==> src/rtl/mem_port_sched_if.sv <==
// mem_port_sched_if: requester handshakes and RAM-side bus
// of the shared byte-wide memory port scheduler.
interface mem_port_sched_if #(
    parameter int ADDR_W = 32
);
    logic              if_req;
    logic [ADDR_W-1:0] if_addr;
    logic              if_done;
    logic [31:0]       if_data;
    logic              ld_req;
    logic [ADDR_W-1:0] ld_addr;
    logic [1:0]        ld_wid;
    logic              ld_sign;
    logic              ld_done;
    logic [31:0]       ld_data;
    logic              st_req;
    logic [ADDR_W-1:0] st_addr;
    logic [1:0]        st_wid;
    logic [31:0]       st_data;
    logic              st_done;
    logic              busy;
    logic [ADDR_W-1:0] mem_a;
    logic              mem_wr;
    logic [7:0]        mem_dout;
    logic [7:0]        mem_din;

    modport master (
        output if_req, if_addr,
        output ld_req, ld_addr, ld_wid, ld_sign,
        output st_req, st_addr, st_wid, st_data,
        output mem_din,
        input  if_done, if_data,
        input  ld_done, ld_data,
        input  st_done, busy,
        input  mem_a, mem_wr, mem_dout
    );

    modport slave (
        input  if_req, if_addr,
        input  ld_req, ld_addr, ld_wid, ld_sign,
        input  st_req, st_addr, st_wid, st_data,
        input  mem_din,
        output if_done, if_data,
        output ld_done, ld_data,
        output st_done, busy,
        output mem_a, mem_wr, mem_dout
    );
endinterface

==> src/rtl/mem_port_sched.sv <==
// mem_port_sched: arbitrates fetch/load/store onto one byte-wide
// RAM port and sequences each transaction as byte accesses.
module mem_port_sched #(
    parameter int ADDR_W  = 32,
    parameter int AGE_MAX = 2
) (
    input logic             clk,
    input logic             rst,
    input logic             rdy,
    input logic             clr,
    mem_port_sched_if.slave bus
);
    localparam int AGE_W = (AGE_MAX < 1) ? 1 : $clog2(AGE_MAX + 1);
    localparam logic [AGE_W-1:0] AGE_TOP = AGE_W'(AGE_MAX);

    typedef enum logic [1:0] {IDLE, RD, WR} state_t;

    state_t            state, state_nx;
    logic [2:0]        cnt, cnt_nx;
    logic [2:0]        len, len_nx;
    logic [AGE_W-1:0]  age, age_nx;
    logic [ADDR_W-1:0] base, base_nx;
    logic              sign, sign_nx;
    logic              fetch, fetch_nx;
    logic [31:0]       wdata, wdata_nx;
    logic [31:0]       asm_q, asm_nx;
    logic [31:0]       if_word, if_word_nx;
    logic [31:0]       ld_word, ld_word_nx;
    logic              if_dq, if_dq_nx;
    logic              ld_dq, ld_dq_nx;
    logic              st_dq, st_dq_nx;

    logic              if_ok, ld_ok, st_ok, st_old;
    logic              g_if, g_ld, g_st;
    logic [31:0]       asm_word;

    function automatic logic [2:0] width_len(input logic [1:0] wid);
        logic [2:0] r;
        unique case (wid)
            2'd0:    r = 3'd1;
            2'd1:    r = 3'd2;
            default: r = 3'd4;
        endcase
        return r;
    endfunction

    function automatic logic [31:0] extend(
        input logic [31:0] w,
        input logic [2:0]  n,
        input logic        s
    );
        logic [31:0] r;
        unique case (n)
            3'd1:    r = {{24{s & w[7]}}, w[7:0]};
            3'd2:    r = {{16{s & w[15]}}, w[15:0]};
            default: r = w;
        endcase
        return r;
    endfunction

    // Qualify requests (done-masked, flush-masked) and pick one
    always_comb begin
        if_ok  = bus.if_req & ~if_dq & ~clr;
        ld_ok  = bus.ld_req & ~ld_dq & ~clr;
        st_ok  = bus.st_req & ~st_dq;
        st_old = st_ok && (age == AGE_TOP);
        g_if   = 1'b0;
        g_ld   = 1'b0;
        g_st   = 1'b0;
        if (state == IDLE) begin
            if (st_old)     g_st = 1'b1;
            else if (ld_ok) g_ld = 1'b1;
            else if (if_ok) g_if = 1'b1;
            else if (st_ok) g_st = 1'b1;
        end
    end

    // Merge the byte returned for the previous address into the word
    always_comb begin
        asm_word = asm_q;
        for (int i = 0; i < 4; i++) begin
            if (cnt == 3'(i + 1)) asm_word[8*i +: 8] = bus.mem_din;
        end
    end

    // Next-state, sequencing and completion logic
    always_comb begin
        state_nx   = state;
        cnt_nx     = cnt;
        len_nx     = len;
        base_nx    = base;
        sign_nx    = sign;
        fetch_nx   = fetch;
        wdata_nx   = wdata;
        asm_nx     = asm_q;
        if_word_nx = if_word;
        ld_word_nx = ld_word;
        if_dq_nx   = 1'b0;
        ld_dq_nx   = 1'b0;
        st_dq_nx   = 1'b0;
        age_nx     = age;

        unique case (state)
            IDLE: begin
                cnt_nx = '0;
                asm_nx = '0;
                if (g_ld) begin
                    state_nx = RD;
                    base_nx  = bus.ld_addr;
                    len_nx   = width_len(bus.ld_wid);
                    sign_nx  = bus.ld_sign;
                    fetch_nx = 1'b0;
                end else if (g_if) begin
                    state_nx = RD;
                    base_nx  = bus.if_addr;
                    len_nx   = 3'd4;
                    sign_nx  = 1'b0;
                    fetch_nx = 1'b1;
                end else if (g_st) begin
                    state_nx = WR;
                    base_nx  = bus.st_addr;
                    len_nx   = width_len(bus.st_wid);
                    wdata_nx = bus.st_data;
                end
            end
            RD: begin
                if (clr) begin
                    state_nx = IDLE;
                    cnt_nx   = '0;
                end else if (cnt == len) begin
                    state_nx = IDLE;
                    cnt_nx   = '0;
                    if (fetch) begin
                        if_dq_nx   = 1'b1;
                        if_word_nx = asm_word;
                    end else begin
                        ld_dq_nx   = 1'b1;
                        ld_word_nx = extend(asm_word, len, sign);
                    end
                end else begin
                    cnt_nx = cnt + 3'd1;
                    asm_nx = asm_word;
                end
            end
            WR: begin
                if (cnt == len - 3'd1) begin
                    state_nx = IDLE;
                    cnt_nx   = '0;
                    st_dq_nx = 1'b1;
                end else begin
                    cnt_nx = cnt + 3'd1;
                end
            end
            default: begin
                state_nx = IDLE;
                cnt_nx   = '0;
            end
        endcase

        // A waiting store gains age each time someone else is granted
        if (!bus.st_req || g_st) begin
            age_nx = '0;
        end else if ((g_ld || g_if) && age != AGE_TOP) begin
            age_nx = age + 1'b1;
        end
    end

    // State registers; rdy low freezes everything
    always_ff @(posedge clk) begin
        if (rst) begin
            state   <= IDLE;
            cnt     <= '0;
            len     <= '0;
            age     <= '0;
            base    <= '0;
            sign    <= 1'b0;
            fetch   <= 1'b0;
            wdata   <= '0;
            asm_q   <= '0;
            if_word <= '0;
            ld_word <= '0;
            if_dq   <= 1'b0;
            ld_dq   <= 1'b0;
            st_dq   <= 1'b0;
        end else if (rdy) begin
            state   <= state_nx;
            cnt     <= cnt_nx;
            len     <= len_nx;
            age     <= age_nx;
            base    <= base_nx;
            sign    <= sign_nx;
            fetch   <= fetch_nx;
            wdata   <= wdata_nx;
            asm_q   <= asm_nx;
            if_word <= if_word_nx;
            ld_word <= ld_word_nx;
            if_dq   <= if_dq_nx;
            ld_dq   <= ld_dq_nx;
            st_dq   <= st_dq_nx;
        end
    end

    // RAM port drive; idle outputs are held at zero
    always_comb begin
        bus.mem_a    = '0;
        bus.mem_wr   = 1'b0;
        bus.mem_dout = '0;
        if (state == WR) begin
            bus.mem_a  = base + ADDR_W'(cnt);
            bus.mem_wr = rdy;
            for (int i = 0; i < 4; i++) begin
                if (cnt == 3'(i)) bus.mem_dout = wdata[8*i +: 8];
            end
        end else if (state == RD && cnt != len) begin
            bus.mem_a = base + ADDR_W'(cnt);
        end
    end

    assign bus.if_done = if_dq & rdy;
    assign bus.ld_done = ld_dq & rdy;
    assign bus.st_done = st_dq & rdy;
    assign bus.if_data = if_word;
    assign bus.ld_data = ld_word;
    assign bus.busy    = (state != IDLE);
endmodule

==> src/flat_wrapper.sv <==
// flat-port wrapper written by rule: the top's interface ports become plain ports
module mem_port_sched_flat 
#(
    parameter int ADDR_W  = 32,
    parameter int AGE_MAX = 2
)
  (clk, rst, rdy, clr, bus_if_req, bus_if_addr, bus_ld_req, bus_ld_addr, bus_ld_wid, bus_ld_sign, bus_st_req, bus_st_addr, bus_st_wid, bus_st_data, bus_mem_din, bus_if_done, bus_if_data, bus_ld_done, bus_ld_data, bus_st_done, bus_busy, bus_mem_a, bus_mem_wr, bus_mem_dout);
  mem_port_sched_if #(.ADDR_W(ADDR_W)) bus_i ();
  input logic clk;
  input logic rst;
  input logic rdy;
  input logic clr;
  input wire logic [$bits(bus_i.if_req)-1:0] bus_if_req;
  input wire logic [$bits(bus_i.if_addr)-1:0] bus_if_addr;
  input wire logic [$bits(bus_i.ld_req)-1:0] bus_ld_req;
  input wire logic [$bits(bus_i.ld_addr)-1:0] bus_ld_addr;
  input wire logic [$bits(bus_i.ld_wid)-1:0] bus_ld_wid;
  input wire logic [$bits(bus_i.ld_sign)-1:0] bus_ld_sign;
  input wire logic [$bits(bus_i.st_req)-1:0] bus_st_req;
  input wire logic [$bits(bus_i.st_addr)-1:0] bus_st_addr;
  input wire logic [$bits(bus_i.st_wid)-1:0] bus_st_wid;
  input wire logic [$bits(bus_i.st_data)-1:0] bus_st_data;
  input wire logic [$bits(bus_i.mem_din)-1:0] bus_mem_din;
  output wire logic [$bits(bus_i.if_done)-1:0] bus_if_done;
  output wire logic [$bits(bus_i.if_data)-1:0] bus_if_data;
  output wire logic [$bits(bus_i.ld_done)-1:0] bus_ld_done;
  output wire logic [$bits(bus_i.ld_data)-1:0] bus_ld_data;
  output wire logic [$bits(bus_i.st_done)-1:0] bus_st_done;
  output wire logic [$bits(bus_i.busy)-1:0] bus_busy;
  output wire logic [$bits(bus_i.mem_a)-1:0] bus_mem_a;
  output wire logic [$bits(bus_i.mem_wr)-1:0] bus_mem_wr;
  output wire logic [$bits(bus_i.mem_dout)-1:0] bus_mem_dout;
  assign bus_i.if_req = bus_if_req;
  assign bus_i.if_addr = bus_if_addr;
  assign bus_i.ld_req = bus_ld_req;
  assign bus_i.ld_addr = bus_ld_addr;
  assign bus_i.ld_wid = bus_ld_wid;
  assign bus_i.ld_sign = bus_ld_sign;
  assign bus_i.st_req = bus_st_req;
  assign bus_i.st_addr = bus_st_addr;
  assign bus_i.st_wid = bus_st_wid;
  assign bus_i.st_data = bus_st_data;
  assign bus_i.mem_din = bus_mem_din;
  assign bus_if_done = bus_i.if_done;
  assign bus_if_data = bus_i.if_data;
  assign bus_ld_done = bus_i.ld_done;
  assign bus_ld_data = bus_i.ld_data;
  assign bus_st_done = bus_i.st_done;
  assign bus_busy = bus_i.busy;
  assign bus_mem_a = bus_i.mem_a;
  assign bus_mem_wr = bus_i.mem_wr;
  assign bus_mem_dout = bus_i.mem_dout;
  mem_port_sched #(.ADDR_W(ADDR_W), .AGE_MAX(AGE_MAX)) u_core (.clk(clk), .rst(rst), .rdy(rdy), .clr(clr), .bus(bus_i));
endmodule
==> config.mk <==
export PLATFORM = ihp-sg13g2
export DESIGN_NAME = mem_port_sched_flat
export DESIGN_NICKNAME = d
export VERILOG_FILES = /design/src/rtl/mem_port_sched_if.sv /design/src/rtl/mem_port_sched.sv /design/src/flat_wrapper.sv
export SDC_FILE = /design/constraint.sdc
export NUM_CORES = 1
export LEC_CHECK = 0
export BUFFER_PORTS_ARGS = -buffer_cell sg13g2_buf_2
export CAP_MARGIN = 20
export CORE_MARGIN = 35
export CORE_UTILIZATION = 38
export CTS_BUF_LIST = sg13g2_buf_8
export DETAILED_ROUTE_END_ITERATION = 10
export PLACE_DENSITY = 0.7
export SYNTH_ARGS = -nofsm -noshare
export SYNTH_HDL_FRONTEND = slang
export SYNTH_SLANG_ARGS = --single-unit
==> constraint.sdc <==
create_clock -name clk -period 2.2 [get_ports clk]
set_input_delay 0 -clock clk [delete_from_list [all_inputs] [get_ports clk]]
set_output_delay 0 -clock clk [all_outputs]
set_load 0.005 [all_outputs]
==> ihp-sg13g2_excerpts/config.mk <==
# From ihp-sg13g2/config.mk (excerpt)
# A value set with ?= is a default, which the design's own settings replace.
export DONT_USE_CELLS += \
sg13g2_lgcp_1 \
sg13g2_sighold \
sg13g2_slgcp_1 \
sg13g2_dfrbp_2
export IO_PLACER_V ?= Metal2
export IO_PLACER_H ?= Metal3
export CORE_MARGIN ?= 17.5
export PLACE_DENSITY ?= 0.65
export MIN_ROUTING_LAYER    ?= Metal2
export MAX_ROUTING_LAYER    ?= Metal5
==> ihp-sg13g2_excerpts/tech.lef <==
# From ihp-sg13g2/lef/sg13g2_tech.lef (excerpt)
LAYER Metal2
  TYPE ROUTING ;
  DIRECTION VERTICAL ;
  PITCH 0.48 ;
  WIDTH 0.20 ;
END Metal2
LAYER Metal3
  TYPE ROUTING ;
  DIRECTION HORIZONTAL ;
  PITCH 0.42 ;
  WIDTH 0.20 ;
END Metal3
LAYER Metal4
  TYPE ROUTING ;
  DIRECTION VERTICAL ;
  PITCH 0.48 ;
  WIDTH 0.20 ;
END Metal4
LAYER Metal5
  TYPE ROUTING ;
  DIRECTION HORIZONTAL ;
  PITCH 0.42 ;
  WIDTH 0.20 ;
END Metal5
# From ihp-sg13g2/lef/sg13g2_stdcell.lef (excerpt)
SITE CoreSite
  CLASS CORE ;
  SIZE 0.48 BY 3.78 ;
END CoreSite
==> ihp-sg13g2_excerpts/setRC.tcl <==
# From ihp-sg13g2/setRC.tcl (excerpt)
# Resistance in kohm and capacitance in pF, per um of wire. Final timing uses extracted values instead.
set_layer_rc -layer Metal2 -resistance 2.53519E-03 -capacitance 1.69121E-04
set_layer_rc -layer Metal3 -resistance 1.54329E-03 -capacitance 1.82832E-04
set_layer_rc -layer Metal4 -resistance 6.31424E-04 -capacitance 1.66454E-04
set_layer_rc -layer Metal5 -resistance 6.84051E-04 -capacitance 8.57431E-05
set_wire_rc -signal -resistance 2.07259E-03 -capacitance 1.73072E-04
set_wire_rc -clock -resistance 2.48603E-03 -capacitance 1.44812E-04
==> ihp-sg13g2_excerpts/cells.lib <==
/* Parts of the Liberty data used for synthesis and timing (excerpt, values as in the source). It
   holds, for a selection of cell families, the type with the most total area after synthesis of the
   first run. It also covers part of the worst setup path after synthesis of the first run. Delay
   tables are given for some arcs of that path. The other tables are samples, cut to their first
   index points. Everything else is left out. */
/* ihp-sg13g2/lib/sg13g2_stdcell_typ_1p20V_25C.lib */
library (sg13g2_stdcell_typ_1p20V_25C) {
  delay_model : table_lookup;
  capacitive_load_unit (1,pf);
  leakage_power_unit : "1pW";
  time_unit : "1ns";
  voltage_unit : "1V";
  input_threshold_pct_fall : 50;
  input_threshold_pct_rise : 50;
  nom_temperature : 25;
  nom_voltage : 1.2;
  output_threshold_pct_fall : 50;
  output_threshold_pct_rise : 50;
  slew_lower_threshold_pct_fall : 20;
  slew_lower_threshold_pct_rise : 20;
  slew_upper_threshold_pct_fall : 80;
  slew_upper_threshold_pct_rise : 80;
  operating_conditions (sg13g2_stdcell_typ_1p20V_25C) {
    process : 1;
    temperature : 25;
    voltage : 1.2;
  }
  power_lut_template (POWER_7x7ds1) {
    variable_1 : input_transition_time;
    variable_2 : total_output_net_capacitance;
  }
  lu_table_template (TIMING_DELAY_7x7ds1) {
    variable_1 : input_net_transition;
    variable_2 : total_output_net_capacitance;
  }
  power_lut_template (passive_POWER_7x1ds1) {
    variable_1 : input_transition_time;
  }
  cell (sg13g2_a21oi_1) {
    area : 9.072;
    cell_leakage_power : 114.477;
    pin (Y) {
      direction : "output";
      function : "!((A1*A2)+B1)";
    }
    pin (A1) {
      direction : "input";
      capacitance : 0.00301392;
    }
    pin (A2) {
      direction : "input";
      capacitance : 0.00304949;
    }
    pin (B1) {
      direction : "input";
      capacitance : 0.00287829;
    }
  }
  cell (sg13g2_buf_2) {
    area : 9.072;
    pin (X) {
      direction : "output";
      function : "A";
      timing () {
        related_pin : "A";
        timing_sense : positive_unate;
        timing_type : combinational;
        cell_rise (TIMING_DELAY_7x7ds1) {
          index_1 ("0.0186, 0.0966, 0.174, 0.3294, 0.6408, 1.263, 2.5074");
          index_2 ("0.001, 0.0468, 0.078, 0.1296, 0.216, 0.36, 0.6");
          values ( \
            "0.0560683, 0.126202, 0.169967, 0.241918, 0.362315, 0.562233, 0.895548", \
            "0.0935084, 0.164723, 0.20844, 0.280341, 0.400506, 0.601202, 0.934418", \
            "0.117733, 0.190429, 0.234213, 0.306203, 0.42641, 0.626761, 0.960431", \
            "0.152792, 0.229717, 0.272788, 0.344359, 0.46425, 0.664215, 0.997503", \
            "0.200937, 0.287749, 0.330368, 0.401223, 0.520785, 0.719891, 1.05289", \
            "0.26609, 0.368462, 0.411913, 0.48229, 0.601108, 0.800279, 1.13212", \
            "0.354724, 0.48041, 0.528316, 0.600564, 0.719995, 0.917843, 1.24889" \
          );
        }
      }
    }
    pin (A) {
      direction : "input";
      capacitance : 0.00261926;
    }
  }
  cell (sg13g2_dfrbpq_1) {
    area : 48.9888;
    cell_leakage_power : 510.516;
    pin (Q) {
      direction : "output";
      function : "IQ";
    }
    pin (CLK) {
      direction : "input";
      capacitance : 0.00276968;
      internal_power () {
        rise_power (passive_POWER_7x1ds1) {
          index_1 ("0.0186, 0.0966, 0.174");
          values ( \
            "0.0110468, 0.0106605, 0.0106869" \
          );
        }
      }
    }
    pin (D) {
      direction : "input";
      capacitance : 0.00141962;
    }
    pin (RESET_B) {
      direction : "input";
      capacitance : 0.00508666;
    }
    ff (IQ,IQN) {
      clear : "RESET_B'";
      clocked_on : "CLK";
      next_state : "D";
    }
  }
  cell (sg13g2_nand2_1) {
    area : 7.2576;
    cell_leakage_power : 81.2456;
    pin (Y) {
      direction : "output";
      function : "!(A*B)";
    }
    pin (A) {
      direction : "input";
      capacitance : 0.00288593;
    }
    pin (B) {
      direction : "input";
      capacitance : 0.00297812;
    }
  }
  cell (sg13g2_nand3b_1) {
    area : 12.7008;
    pin (Y) {
      direction : "output";
      function : "!(!A_N*B*C)";
      timing () {
        related_pin : "C";
        timing_sense : negative_unate;
        timing_type : combinational;
        cell_fall (TIMING_DELAY_7x7ds1) {
          index_1 ("0.0186, 0.0966, 0.174, 0.3294, 0.6408, 1.263, 2.5074");
          index_2 ("0.001, 0.0234, 0.039, 0.0648, 0.108, 0.18, 0.3");
          values ( \
            "0.0602347, 0.196311, 0.289526, 0.443685, 0.701302, 1.13078, 1.84671", \
            "0.0852217, 0.226951, 0.320666, 0.475036, 0.733121, 1.16292, 1.87931", \
            "0.10193, 0.253028, 0.347963, 0.502714, 0.761096, 1.19073, 1.90678", \
            "0.125252, 0.297875, 0.3982, 0.556315, 0.81563, 1.24579, 1.96327", \
            "0.156048, 0.372453, 0.48493, 0.655241, 0.923731, 1.35708, 2.07363", \
            "0.194118, 0.488339, 0.623842, 0.820704, 1.115, 1.57035, 2.29791", \
            "0.252543, 0.653643, 0.835225, 1.07949, 1.42691, 1.93549, 2.71271" \
          );
        }
      }
    }
    pin (A_N) {
      direction : "input";
      capacitance : 0.00222256;
    }
    pin (B) {
      direction : "input";
      capacitance : 0.00297309;
    }
    pin (C) {
      direction : "input";
      capacitance : 0.00298984;
    }
  }
  cell (sg13g2_nor2_1) {
    area : 7.2576;
    cell_leakage_power : 82.9235;
    pin (Y) {
      direction : "output";
      function : "!(A+B)";
      internal_power () {
        related_pin : "B";
        rise_power (POWER_7x7ds1) {
          index_1 ("0.0186, 0.0966");
          index_2 ("0.001, 0.0234");
          values ( \
            "0.00214703, 0.00254861", \
            "0.00206685, 0.00230515" \
          );
        }
      }
    }
    pin (A) {
      direction : "input";
      capacitance : 0.00304068;
    }
    pin (B) {
      direction : "input";
      capacitance : 0.00291906;
    }
  }
  cell (sg13g2_o21ai_1) {
    area : 9.072;
    cell_leakage_power : 126.64;
    pin (Y) {
      direction : "output";
      function : "!((A1+A2)*B1)";
    }
    pin (A1) {
      direction : "input";
      capacitance : 0.00337155;
    }
    pin (A2) {
      direction : "input";
      capacitance : 0.0033406;
    }
    pin (B1) {
      direction : "input";
      capacitance : 0.00320963;
    }
  }
  cell (sg13g2_xnor2_1) {
    area : 14.5152;
    pin (Y) {
      direction : "output";
      function : "!(A^B)";
      timing () {
        related_pin : "A";
        timing_sense : non_unate;
        timing_type : combinational;
        cell_rise (TIMING_DELAY_7x7ds1) {
          index_1 ("0.0186, 0.0966, 0.174, 0.3294, 0.6408, 1.263, 2.5074");
          index_2 ("0.001, 0.0234, 0.039, 0.0648, 0.108, 0.18, 0.3");
          values ( \
            "0.0543961, 0.186415, 0.276347, 0.425112, 0.673708, 1.0878, 1.77715", \
            "0.0819378, 0.218583, 0.308879, 0.457737, 0.706543, 1.12047, 1.81123", \
            "0.0990472, 0.246367, 0.337443, 0.486359, 0.735361, 1.15033, 1.8393", \
            "0.12188, 0.295512, 0.392438, 0.544284, 0.793939, 1.20834, 1.89846", \
            "0.150674, 0.374493, 0.486539, 0.652652, 0.911142, 1.32857, 2.01918", \
            "0.186094, 0.487448, 0.627663, 0.825129, 1.11529, 1.55645, 2.25615", \
            "0.232454, 0.638056, 0.827124, 1.08221, 1.43543, 1.94333, 2.70026" \
          );
        }
      }
    }
    pin (A) {
      direction : "input";
      capacitance : 0.00562179;
    }
    pin (B) {
      direction : "input";
      capacitance : 0.00508831;
    }
  }
}
# ---- Cells and area after synthesis of the first run, for the excerpt's cell types
# cell_type n area_um2
set synth_cell_usage {}
lappend synth_cell_usage {dfrbpq_1 175 8573.0}
lappend synth_cell_usage {nor2_1 136 987.0}
lappend synth_cell_usage {nand2_1 125 907.2}
lappend synth_cell_usage {a21oi_1 80 725.8}
lappend synth_cell_usage {o21ai_1 79 716.7}
lappend synth_cell_usage {nand3b_1 41 520.7}
lappend synth_cell_usage {xnor2_1 14 203.2}
lappend synth_cell_usage {buf_2 17 154.2}
lappend synth_cell_usage {{other types (26)} 511 5318.3}
lappend synth_cell_usage {total 1178 18106.2}

# ---- Cell delays on the worst setup path before layout of the first run
# OpenSTA, ideal clock, no wires.
dict set report synth_path_start {
  kind {register -> register}
  launch_clock_arrival_ns 0.0000
}
# cell_type arc edge_in_out input_transition_ns fanout load_pF cell_delay_ns out_arrival_ns
set synth_path_arcs {}
lappend synth_path_arcs {dfrbpq_1 {CLK to Q} {rise to rise} 0.0000 5 0.0167 0.1931 0.1931}
lappend synth_path_arcs {xnor2_1 {A to Y} {rise to rise} 0.0775 5 0.0143 0.1559 0.3489}
lappend synth_path_arcs {and3_1 {B to X} {rise to rise} 0.1505 1 0.0027 0.1514 0.5003}
lappend synth_path_arcs {buf_2 {A to X} {rise to rise} 0.0334 10 0.0410 0.1246 0.6249}
lappend synth_path_arcs {nand3b_1 {C to Y} {rise to fall} 0.0929 1 0.0026 0.0940 0.7189}
lappend synth_path_arcs {buf_2 {A to X} {fall to fall} 0.0542 5 0.0158 0.0976 0.8165}
lappend synth_path_arcs {buf_4 {A to X} {fall to fall} 0.0380 10 0.0288 0.0911 0.9076}
lappend synth_path_arcs {buf_4 {A to X} {fall to fall} 0.0372 10 0.0295 0.0912 0.9988}
lappend synth_path_arcs {a221oi_1 {A2 to Y} {fall to rise} 0.0377 1 0.0014 0.1297 1.1285}
dict set report synth_path_end {
  arrival_ns 1.1285
  required_ns 2.0617
  path_slack_ns 0.9331
}

==> impl_metrics.json, run 1 <==
{
  "grt_pass1_vias": 10400,
  "endpoint_kind": "output port",
  "synth.area.top_cells": "dfrbpq_1 47%, nor2_1 5.5%, nand2_1 5.0%",
  "cp.required_ps": 2200,
  "fp.dieW_um": 288,
  "cp_cell_sequence": "xnor2_1 -> nand3_1 -> a21oi_1 -> buf_1 -> nor2_1 -> buf_2",
  "place_congestion": 0.609,
  "drv_fanout": 1,
  "synthTopCellsByCount": "175 x dfrbpq_1, 136 x nor2_1, 125 x nand2_1, 84 x buf_1, 80 x a21oi_1",
  "die_h_um": 288,
  "slowest_delay_ps": 440,
  "rows": 57,
  "io_buffers": 256,
  "synth_seq_area_share_pct": 47.3,
  "synth_area_sq_mm": 0.0181,
  "grt_usage_pct": 8.00,
  "core_area_sq_mm": 0.0470,
  "rsz0062_at_grt": "no",
  "path_delay_family": "compound AO/OA/AOI/OAI gates",
  "ys.flop_type": "dfrbpq_1",
  "drc_errors": 0,
  "fmax_ghz": 0.514,
  "synth_compound_area_share_pct": 16.0,
  "worstSetupStartpointType": "flip-flop",
  "routed_via_density": 5.69,
  "cts_made_buffers": 49,
  "synth_comb_area_leader": "simple AND/OR/NAND/NOR gates",
  "cts_root_buffer": "buf_8",
  "cp_slowest_cell": "a21oi_1",
  "synth-xor-area-share_pct": 2.41,
  "crit_type": "flip-flop to output port",
  "setup_viol": 0,
  "power_uw": 7910,
  "dr.pass1.iters": 4,
  "ys_types": 34,
  "max_slew_margin_pct": 75.4,
  "p_per_area_mw_per_mm2": 325,
  "layout-drive-gt1-share_pct": 18.4,
  "initial_core_util_pct": 38.6,
  "drtAntennaViolNets": 0,
  "wl_um": 52300,
  "fin_crit_ps": 1940,
  "leakagePower_uw": 1.55,
  "areaGrowthSynthToFinish_pct": 34.6,
  "hp-class": "input pin to flip-flop",
  "antenna_found_initial": 0,
  "maxCapViolCount": 0,
  "tap_cells": 0,
  "post-synth-top-count-cell": "dfrbpq_1",
  "synthMuxAreaShare_pct": 4.13,
  "dp_hpwl_um": 41000,
  "place_area_sq_mm": 0.0217,
  "ys_warn_count": 1,
  "vias": 10100,
  "outcome": "complete, but fails checks",
  "violations": "max-fanout violations",
  "path_buf_inv": 2,
  "diodes": 0,
  "maxSlewViolCount": 0,
  "gr-total-overflow": 0,
  "nets": 1903,
  "stdcell_area_sq_mm": 0.0244,
  "fin_worst_skew_ps": 5.36,
  "grt_pass1_wl_um": 76700,
  "cts_sinks": 175,
  "tightest_slew_ps": 617,
  "drtIter0Drc": 517,
  "clk_latency_ps": 310,
  "cts_buffer_depth": 3,
  "yosys.area_share.simple_pct": 23.2,
  "syn_area_per_cell_sq_um": 15.4,
  "pin_count": 257,
  "netlist.area_leader.share_pct": 47.3,
  "syn_inst": 1178,
  "placed_cells": 1618,
  "cts.clk_slew.worst_paths_ps": 30,
  "fp.dieArea_sq_mm": 0.0831,
  "grt_start_max_net_pins": 17,
  "h-tree-depth": 5,
  "crit_fanout": 7,
  "finalNonFillerCells": 1768,
  "timing.setup.tns_ps": 0,
  "period_share_pct": 88.4,
  "cp.arrival_ps": 1940,
  "hold_violations": 0,
  "ys_ff_latch": 175,
  "wire_per_inst_um": 29.6,
  "irDropWorstVdd_mv": 4.50,
  "cts_tree": "built",
  "synth_top_area_cell": "dfrbpq_1"
}
==> worst reg2reg max path: stages, from the launching register on <==
cell           delay (ps)
dfrbpq_1              210
nor2b_1               170
a21oi_1               180
o21ai_1               300
buf_1                 190
buf_1                 130
a22oi_1               100
dlygate4sd3_1         410
o21ai_1                80
==> layout make-up <==
type	instances	area (sq um)
Clock buffer	49	1160
Multi-Input combinational cell	822	8300
Fill cell	2673	22600
Sequential cell	175	8570
Clock inverter	15	81.6
Inverter	74	403
Timing Repair Buffer	458	4580
Tie cell	175	1270
==> flip-flops by register name, indices dropped and copies added, names as in the netlist <==
register	count
u_core.age	2
u_core.asm_q	32
u_core.base	32
u_core.bus.if_data	32
u_core.bus.ld_data	32
u_core.cnt	3
u_core.fetch	1
u_core.if_dq	1
u_core.ld_dq	1
u_core.len	3
u_core.sign	1
u_core.st_dq	1
u_core.state	2
u_core.wdata	32
==> metal layers <==
layer	up-vias	part of all wire [%]	routed length [um]	global-route usage [%]
Metal3	270	44	23100	12.7
Metal4	3	3.1	1620	0.126
Metal2	4653	53	27600	19.8
Metal5	-	0.065	34	0
Metal1	5134	-	-	-
==> where the power goes <==
group          switching [uW]  internal (uW)
registers                53.2           4430
clock network             989           1650
logic                     425            361
total                    1470           6440
==> final timing paths <==
path	slack [ps]	depth (start not counted)	to	startpoint
worst min register to register	300	2	u_core.asm_q[0]	u_core.asm_q[0]
worst max-delay path	260	6	bus_mem_a[22]	u_core.cnt[2]
worst min-delay path	20	3	u_core.base[25]	bus_st_addr[25]
worst max register to register	310	8	u_core.base[5]	u_core.st_dq
==> cells by family after synthesis <==
logic type,count (synthesis)
flip-flops,175
AO/OA/AOI/OAI,274
XOR/XNOR,30
AND/OR/NAND/NOR,479
multiplexers,39
other,1
buffers and inverters,180
==> repair_timing <==
item,CTS,global route
resized for setup,0,1
setup buffers,0,1
endpoints found under the setup margin,0,8
endpoints found under the hold margin,102,0
hold buffers,85,0
==> per-stage QoR <==
step | utilization, % | hold WS [ps] | worst slack [ps]
after global routing | 51.9 | 0.256 | 27.6
after detailed placement | 46.2 | 180 | 460
final | 51.9 | 20.4 | 255
after floorplan | - | 106 | 933
after CTS | 51.8 | 0.341 | 112
after global placement | 46.2 | 180 | 537
==> cell usage in the layout (no fill, tap or decap) <==
cell type      netlist  layout
a21o_1              39      39
a21oi_1             80      80
a21oi_2              4       4
a221oi_1            33      33
a22oi_1             39      39
and2_1              48      48
and3_1               6       6
and4_1               4       4
buf_1               84     110
buf_2               17     261
buf_4                5       2
buf_8                0      49
dfrbpq_1           175     175
dlygate4sd3_1        0      85
inv_1               74      89
mux2_1              37      37
mux4_1               2       2
nand2_1            125     125
nand2b_1            10      10
nand3_1             18      18
nand3b_1            41      41
nand4_1              9       9
nor2_1             136     136
nor2_2               1       1
nor2b_1             10      10
nor3_1              49      49
nor3_2               3       3
nor4_1               2       1
nor4_2               5       6
o21ai_1             79      79
or2_1                3       3
or3_1                8       8
or4_1                1       1
tiehi                1     175
xnor2_1             14      14
xor2_1              16      16
Note: power is estimated with default switching activity, not from simulation.
==> run 2: changes to the inputs <==
--- a/config.mk
+++ b/config.mk
@@ -8,10 +8,10 @@
 export BUFFER_PORTS_ARGS = -buffer_cell sg13g2_buf_2
 export CAP_MARGIN = 20
 export CORE_MARGIN = 35
-export CORE_UTILIZATION = 38
+export CORE_UTILIZATION = 55
 export CTS_BUF_LIST = sg13g2_buf_8
 export DETAILED_ROUTE_END_ITERATION = 10
-export PLACE_DENSITY = 0.7
+export PLACE_DENSITY = 0.92
 export SYNTH_ARGS = -nofsm -noshare
 export SYNTH_HDL_FRONTEND = slang
 export SYNTH_SLANG_ARGS = --single-unit
==> run 2 against run 1 <==
Compared with the run above:
- the run still ends with max-fanout violations unresolved
- global-route usage is 3.2 points higher
- flip-flop and latch count stayed put
- register-to-register slack worse by 170 ps
- via count is 7.4% higher
- critical endpoint is now u_core.base[20]
==> impl_metrics.json, run 2 (synthesized netlist as in run 1, its figures left out) <==
{
  "hp-class": "input pin to flip-flop",
  "worstSetupStartpointType": "flip-flop",
  "grt_pass1_wl_um": 79400,
  "cts_made_buffers": 49,
  "nets": 1894,
  "drtIter0Drc": 846,
  "cp.arrival_ps": 2230,
  "wire_per_inst_um": 31.1,
  "p_sw_share_pct": 18.8,
  "crit_end": "u_core.base[20]",
  "p_per_area_mw_per_mm2": 327,
  "cts_root_buffer": "buf_8",
  "pin_count": 257,
  "fp.dieArea_sq_mm": 0.0632,
  "cts_sinks": 175,
  "die_h_um": 251,
  "tightest_slew_ps": 511,
  "cp_cell_sequence": "buf_1 -> or3_1 -> a21oi_1 -> buf_1 -> buf_1 -> buf_1 -> a22oi_1 -> dlygate4sd3_1 -> o21ai_1",
  "reg2reg_depth": 9,
  "drtAntennaViolNets": 0,
  "period_share_pct": 93.6,
  "wl_um": 54700,
  "dp_hpwl_um": 39200,
  "critPathLaunch": "u_core.state[1]",
  "cts_tree": "built",
  "drv_fanout": 1,
  "fillers": 1280,
  "gr-total-overflow": 0,
  "rsz0062_at_grt": "no",
  "antenna_found_initial": 0,
  "core_area_sq_mm": 0.0321,
  "fin_worst_skew_ps": 9.59,
  "endpoint_kind": "flip-flop",
  "cp_slowest_cell": "dlygate4sd3_1",
  "initial_core_util_pct": 56.3,
  "h-tree-depth": 5,
  "pwr-share-seq_pct": 56.6,
  "final_common_cell": "buf_2",
  "reg2reg_from": "u_core.state[1]",
  "p_switching_uw": 1500,
  "rr_endpoint": "u_core.base[20]",
  "fp.dieW_um": 251,
  "grt_pass1_vias": 10500,
  "fmax_ghz": 0.486,
  "max_slew_margin_pct": 79.6,
  "leakagePower_uw": 0.683,
  "power_frac_clock_pct": 33.4,
  "clk_latency_ps": 320,
  "layout-drive-gt1-share_pct": 18.4,
  "stdcell_area_sq_mm": 0.0242,
  "hold_violations": 0,
  "crit_fanout": 8,
  "worst_path_most_repeated_cell": "buf_1",
  "p_comb_share_pct": 10.0,
  "setup_viol": 0,
  "io_buffers": 256,
  "drc_errors": 0,
  "tap_cells": 0,
  "irDropWorstVdd_mv": 6.45,
  "maxCapViolCount": 0,
  "vias": 10800,
  "timing.setup.tns_ps": 0,
  "violations": "max-fanout violations",
  "cp.required_ps": 2370,
  "grt_usage_pct": 11.2,
  "diodes": 0,
  "internal_power_uw": 6440,
  "rows": 47,
  "routed_via_density": 6.14,
  "cts_buffer_depth": 3,
  "place_area_sq_mm": 0.0217,
  "outcome": "complete, but fails checks",
  "seq_area_sq_mm": 0.00857,
  "multiInputGateArea_sq_mm": 0.00829,
  "cts.clk_slew.worst_paths_ps": 30,
  "maxSlewViolCount": 0,
  "crit_type": "flip-flop to flip-flop",
  "fin_crit_ps": 2060,
  "dr.pass1.iters": 4,
  "final_cell_mix": "259 x buf_2, 175 x dfrbpq_1, 175 x tiehi",
  "areaGrowthSynthToFinish_pct": 33.9,
  "grt_start_max_net_pins": 17,
  "slowest_delay_ps": 410,
  "place_congestion": 0.615,
  "r2r_setup_slack_ps": 140
}
run 2: cell types whose count changed in the layout (fill, tap and decap cells not counted), sizes merged:
cell,delta
buf,-5
dlygate4sd3,-4
run 2: how the worst min path moves through the flow:
stage / startpoint / end / slack, ps / depth (start not counted)
after floorplan: bus_st_data[0] / u_core.wdata[0] / 110 / 2
after global placement: bus_st_data[30] / u_core.wdata[30] / 170 / 3
after detailed placement: bus_st_data[28] / u_core.wdata[28] / 170 / 3
after CTS: bus_if_addr[10] / u_core.base[10] / 2 / 4
after global routing: bus_if_addr[12] / u_core.base[12] / 9 / 4
final: bus_if_addr[5] / u_core.base[5] / 20 / 4
run 2: power by group through the flow:
stage | combinational (uW) | sequential [uW] | clock [uW]
floorplan | 423 | 4500 | 0
finish | 796 | 4490 | 2650
global placement | 630 | 4520 | 0
CTS | 748 | 4480 | 2630
global route | 857 | 4490 | 2800
detailed placement | 646 | 4520 | 0
run 2: worst max-delay path, delay by kind of cell (launching register included):
family	cells	cell delay, ps
buffers and inverters	5	1170
AND/OR/NAND/NOR	1	200
AO/OA/AOI/OAI	3	360
flip-flops	1	200
run 2: what timing repair did:
item                                    in CTS  in global routing
endpoints found under the setup margin       0                 15
setup buffers                                0                  1
endpoints found under the hold margin       99                  0
gates resized for setup                      0                  1
hold buffers                                81                  0
run 2: per-stage QoR:
step | hold slack (ps) | worst slack, ps | utilization (%) | cells | power [uW]
finish | 23.0 | 141 | 75.4 | 1759 | 7930
global route | 9.31 | 25.9 | 75.4 | 1759 | 8160
CTS | 2.02 | 130 | 75.4 | 1758 | 7870
detailed placement | 173 | 467 | 67.4 | 1613 | 5170
global placement | 173 | 515 | 67.4 | 1613 | 5150
floorplan | 106 | 933 | - | 1352 | 4920
run 2: area by class of cell:
type,count,area share [%]
clock buffers,49,4.77
tie cells,175,5.24
clock inverters,15,0.337
multi-input cells,822,34.2
flip-flops and latches,175,35.4
repair buffers,449,18.4
inverters,74,1.66
run 2: metal layers:
metal	vias up	part of all wire, %	GRT usage (%)	routed length, um
Metal1	5130	-	-	-
Metal2	5017	48	27.8	26400
Metal3	647	43	16.9	23200
Metal4	11	9.0	1.45	4910
Metal5	-	0.14	0	74
==> run 3: changes to the inputs <==
--- a/config.mk
+++ b/config.mk
@@ -7,6 +7,7 @@
 export LEC_CHECK = 0
 export BUFFER_PORTS_ARGS = -buffer_cell sg13g2_buf_2
 export CAP_MARGIN = 20
+export CORE_ASPECT_RATIO = 1.2
 export CORE_MARGIN = 35
 export CORE_UTILIZATION = 55
 export CTS_BUF_LIST = sg13g2_buf_8
==> run 3 against run 2 <==
Compared with the run above:
- the flow still finishes with violations (max-fanout violations)
- register-to-register slack got worse by 20 ps
- total power barely moved
- core utilization rose by 1.0 points
- via count rose by 1.0%
- sequential power barely moved
- clock skew rose by 2.3 ps
- worst hold slack improved by 9.3 ps
- cell area rose by 0.36%
- global-route usage fell by 0.096 points
- clock power barely moved
==> impl_metrics.json, run 3 (synthesized netlist as in run 1, its figures left out) <==
{
  "pwr-share-seq_pct": 56.6,
  "final_common_cell": "buf_2",
  "p_comb_share_pct": 10.2,
  "crit_type": "flip-flop to flip-flop",
  "antenna_found_initial": 0,
  "grt_start_max_net_pins": 17,
  "worstSetupStartpointType": "flip-flop",
  "endpoint_kind": "flip-flop",
  "fp.dieArea_sq_mm": 0.0633,
  "maxSlewViolCount": 0,
  "crit_fanout": 8,
  "hold_path_end": "u_core.base[10]",
  "period_share_pct": 94.5,
  "areaGrowthSynthToFinish_pct": 34.4,
  "fmax_ghz": 0.481,
  "gr-total-overflow": 0,
  "routed_via_density": 6.18,
  "rsz0062_at_grt": "yes",
  "p_sw_share_pct": 18.6,
  "wire_per_inst_um": 30.7,
  "timing.setup.tns_ps": 0,
  "critPathLaunch": "u_core.state[1]",
  "leakagePower_uw": 0.659,
  "post-route-util_pct": 76.4,
  "drc_errors": 0,
  "cts_made_buffers": 49,
  "irDropWorstVdd_mv": 4.99,
  "fin_crit_ps": 2080,
  "pin_count": 257,
  "final_cell_mix": "259 x buf_2, 175 x dfrbpq_1, 175 x tiehi",
  "cts_tree": "built",
  "clk_latency_ps": 310,
  "outcome": "complete, but fails checks",
  "nets": 1901,
  "hold_violations": 0,
  "drv_fanout": 1,
  "grt_pass1_wl_um": 79100,
  "p_per_area_mw_per_mm2": 326,
  "vias": 10900,
  "cts_sinks": 175,
  "min_from": "bus_if_addr[10]",
  "rows": 51,
  "cp.required_ps": 2380,
  "p_switching_uw": 1480,
  "cts_buffer_depth": 3,
  "drtAntennaViolNets": 0,
  "setup_viol": 0,
  "holdPathStages": 4,
  "violations": "max-fanout violations",
  "maxCapViolCount": 0,
  "rr_endpoint": "u_core.base[22]",
  "hp-class": "input pin to flip-flop",
  "cts_root_buffer": "buf_8",
  "fillers": 1261,
  "drt-metal2-wl_um": 26000,
  "cts.clk_slew.worst_paths_ps": 30,
  "h-tree-depth": 5,
  "io_buffers": 256,
  "cp.arrival_ps": 2260,
  "grt_pass1_vias": 10400,
  "dr.pass1.iters": 5,
  "dp_slack_ps": 386,
  "reg2reg_depth": 8,
  "wl_metal3_um": 22700,
  "place_congestion": 0.619,
  "tightest_slew_ps": 482,
  "metal4WireLength_um": 5540,
  "layout-drive-gt1-share_pct": 18.3,
  "die_h_um": 269,
  "wl_um": 54300,
  "power_frac_clock_pct": 33.2,
  "initial_core_util_pct": 56.9,
  "fp.dieW_um": 236,
  "drtIter0Drc": 1039,
  "max_slew_margin_pct": 80.8,
  "diodes": 0,
  "holdWs_ps": 32.3,
  "timing.final.ws_setup_ps": 122,
  "fin_worst_skew_ps": 11.9,
  "internal_power_uw": 6450,
  "tap_cells": 0,
  "grt_usage_pct": 11.1,
  "reg2reg_from": "u_core.state[1]",
  "r2r_setup_slack_ps": 120,
  "core_area_sq_mm": 0.0318,
  "dp_hpwl_um": 38900
}
==> run 3: changes by cell type in the layout (fill, tap and decap cells not counted) <==
| cell | change |
|---|---|
| dlygate4sd3_1 | +4 |
| buf_1 | +3 |
==> run 3: worst max-delay path: stages (launching register included) <==
cell           delay, ps
dfrbpq_1             210
or3_1                200
a21oi_1              320
buf_1                250
buf_1                190
buf_1                210
a22oi_1               90
dlygate4sd3_1        410
o21ai_1               70
==> run 3: metrics by stage <==
step / instances / cell area [sq um] / power [uW]
floorplan: 1352 / 19400 / 4920
CTS: 1765 / 24300 / 7860
finish: 1766 / 24300 / 7930
global placement: 1615 / 21700 / 5140
global route: 1766 / 24300 / 8140
detailed placement: 1616 / 21700 / 5170
==> run 3: metal layers <==
metal / up-vias / share of wire (%) / global-route usage (%)
Metal5: - / 0.059 / 0
Metal4: 10 / 10 / 1.35
Metal1: 5158 / - / -
Metal3: 744 / 42 / 16.2
Metal2: 5003 / 48 / 28.1
==> run 3: how the worst max path moves through the flow <==
stage | endpoint | slack (ps) | cells after the start
after floorplan | u_core.bus.ld_data[21] | 930 | 8
after global placement | u_core.bus.if_data[5] | 560 | 6
after detailed placement | bus_mem_a[7] | 390 | 7
after CTS | bus_mem_a[7] | 50 | 7
after global routing | bus_mem_a[9] | -20 | 7
final | u_core.base[22] | 120 | 8
==> run 3: power by group through the flow <==
stage	logic (uW)	clock network (uW)	registers, uW
detailed placement	646	0	4520
finish	806	2630	4490
floorplan	423	0	4500
global route	867	2780	4490
CTS	757	2620	4480
global placement	625	0	4520
==> run 3: timing repair <==
| item | 4_1_cts | 5_1_grt |
|---|---|---|
| hold endpoints to repair | 99 | 0 |
| resized for setup | 0 | 1 |
| hold buffers | 85 | 0 |
| setup buffers | 0 | 1 |
| endpoints found under the setup margin | 0 | 14 |
==> run 3: layout make-up <==
| type | count | area, sq um | share of cell area (%) |
|---|---|---|---|
| clock buffer | 49 | 1160 | 4.75 |
| clock inverter | 15 | 81.6 | 0.336 |
| inverter | 74 | 403 | 1.66 |
| multi-input combinational | 822 | 8290 | 34.1 |
| sequential | 175 | 8570 | 35.2 |
| tie | 175 | 1270 | 5.22 |
| timing repair buffer | 456 | 4560 | 18.7 |
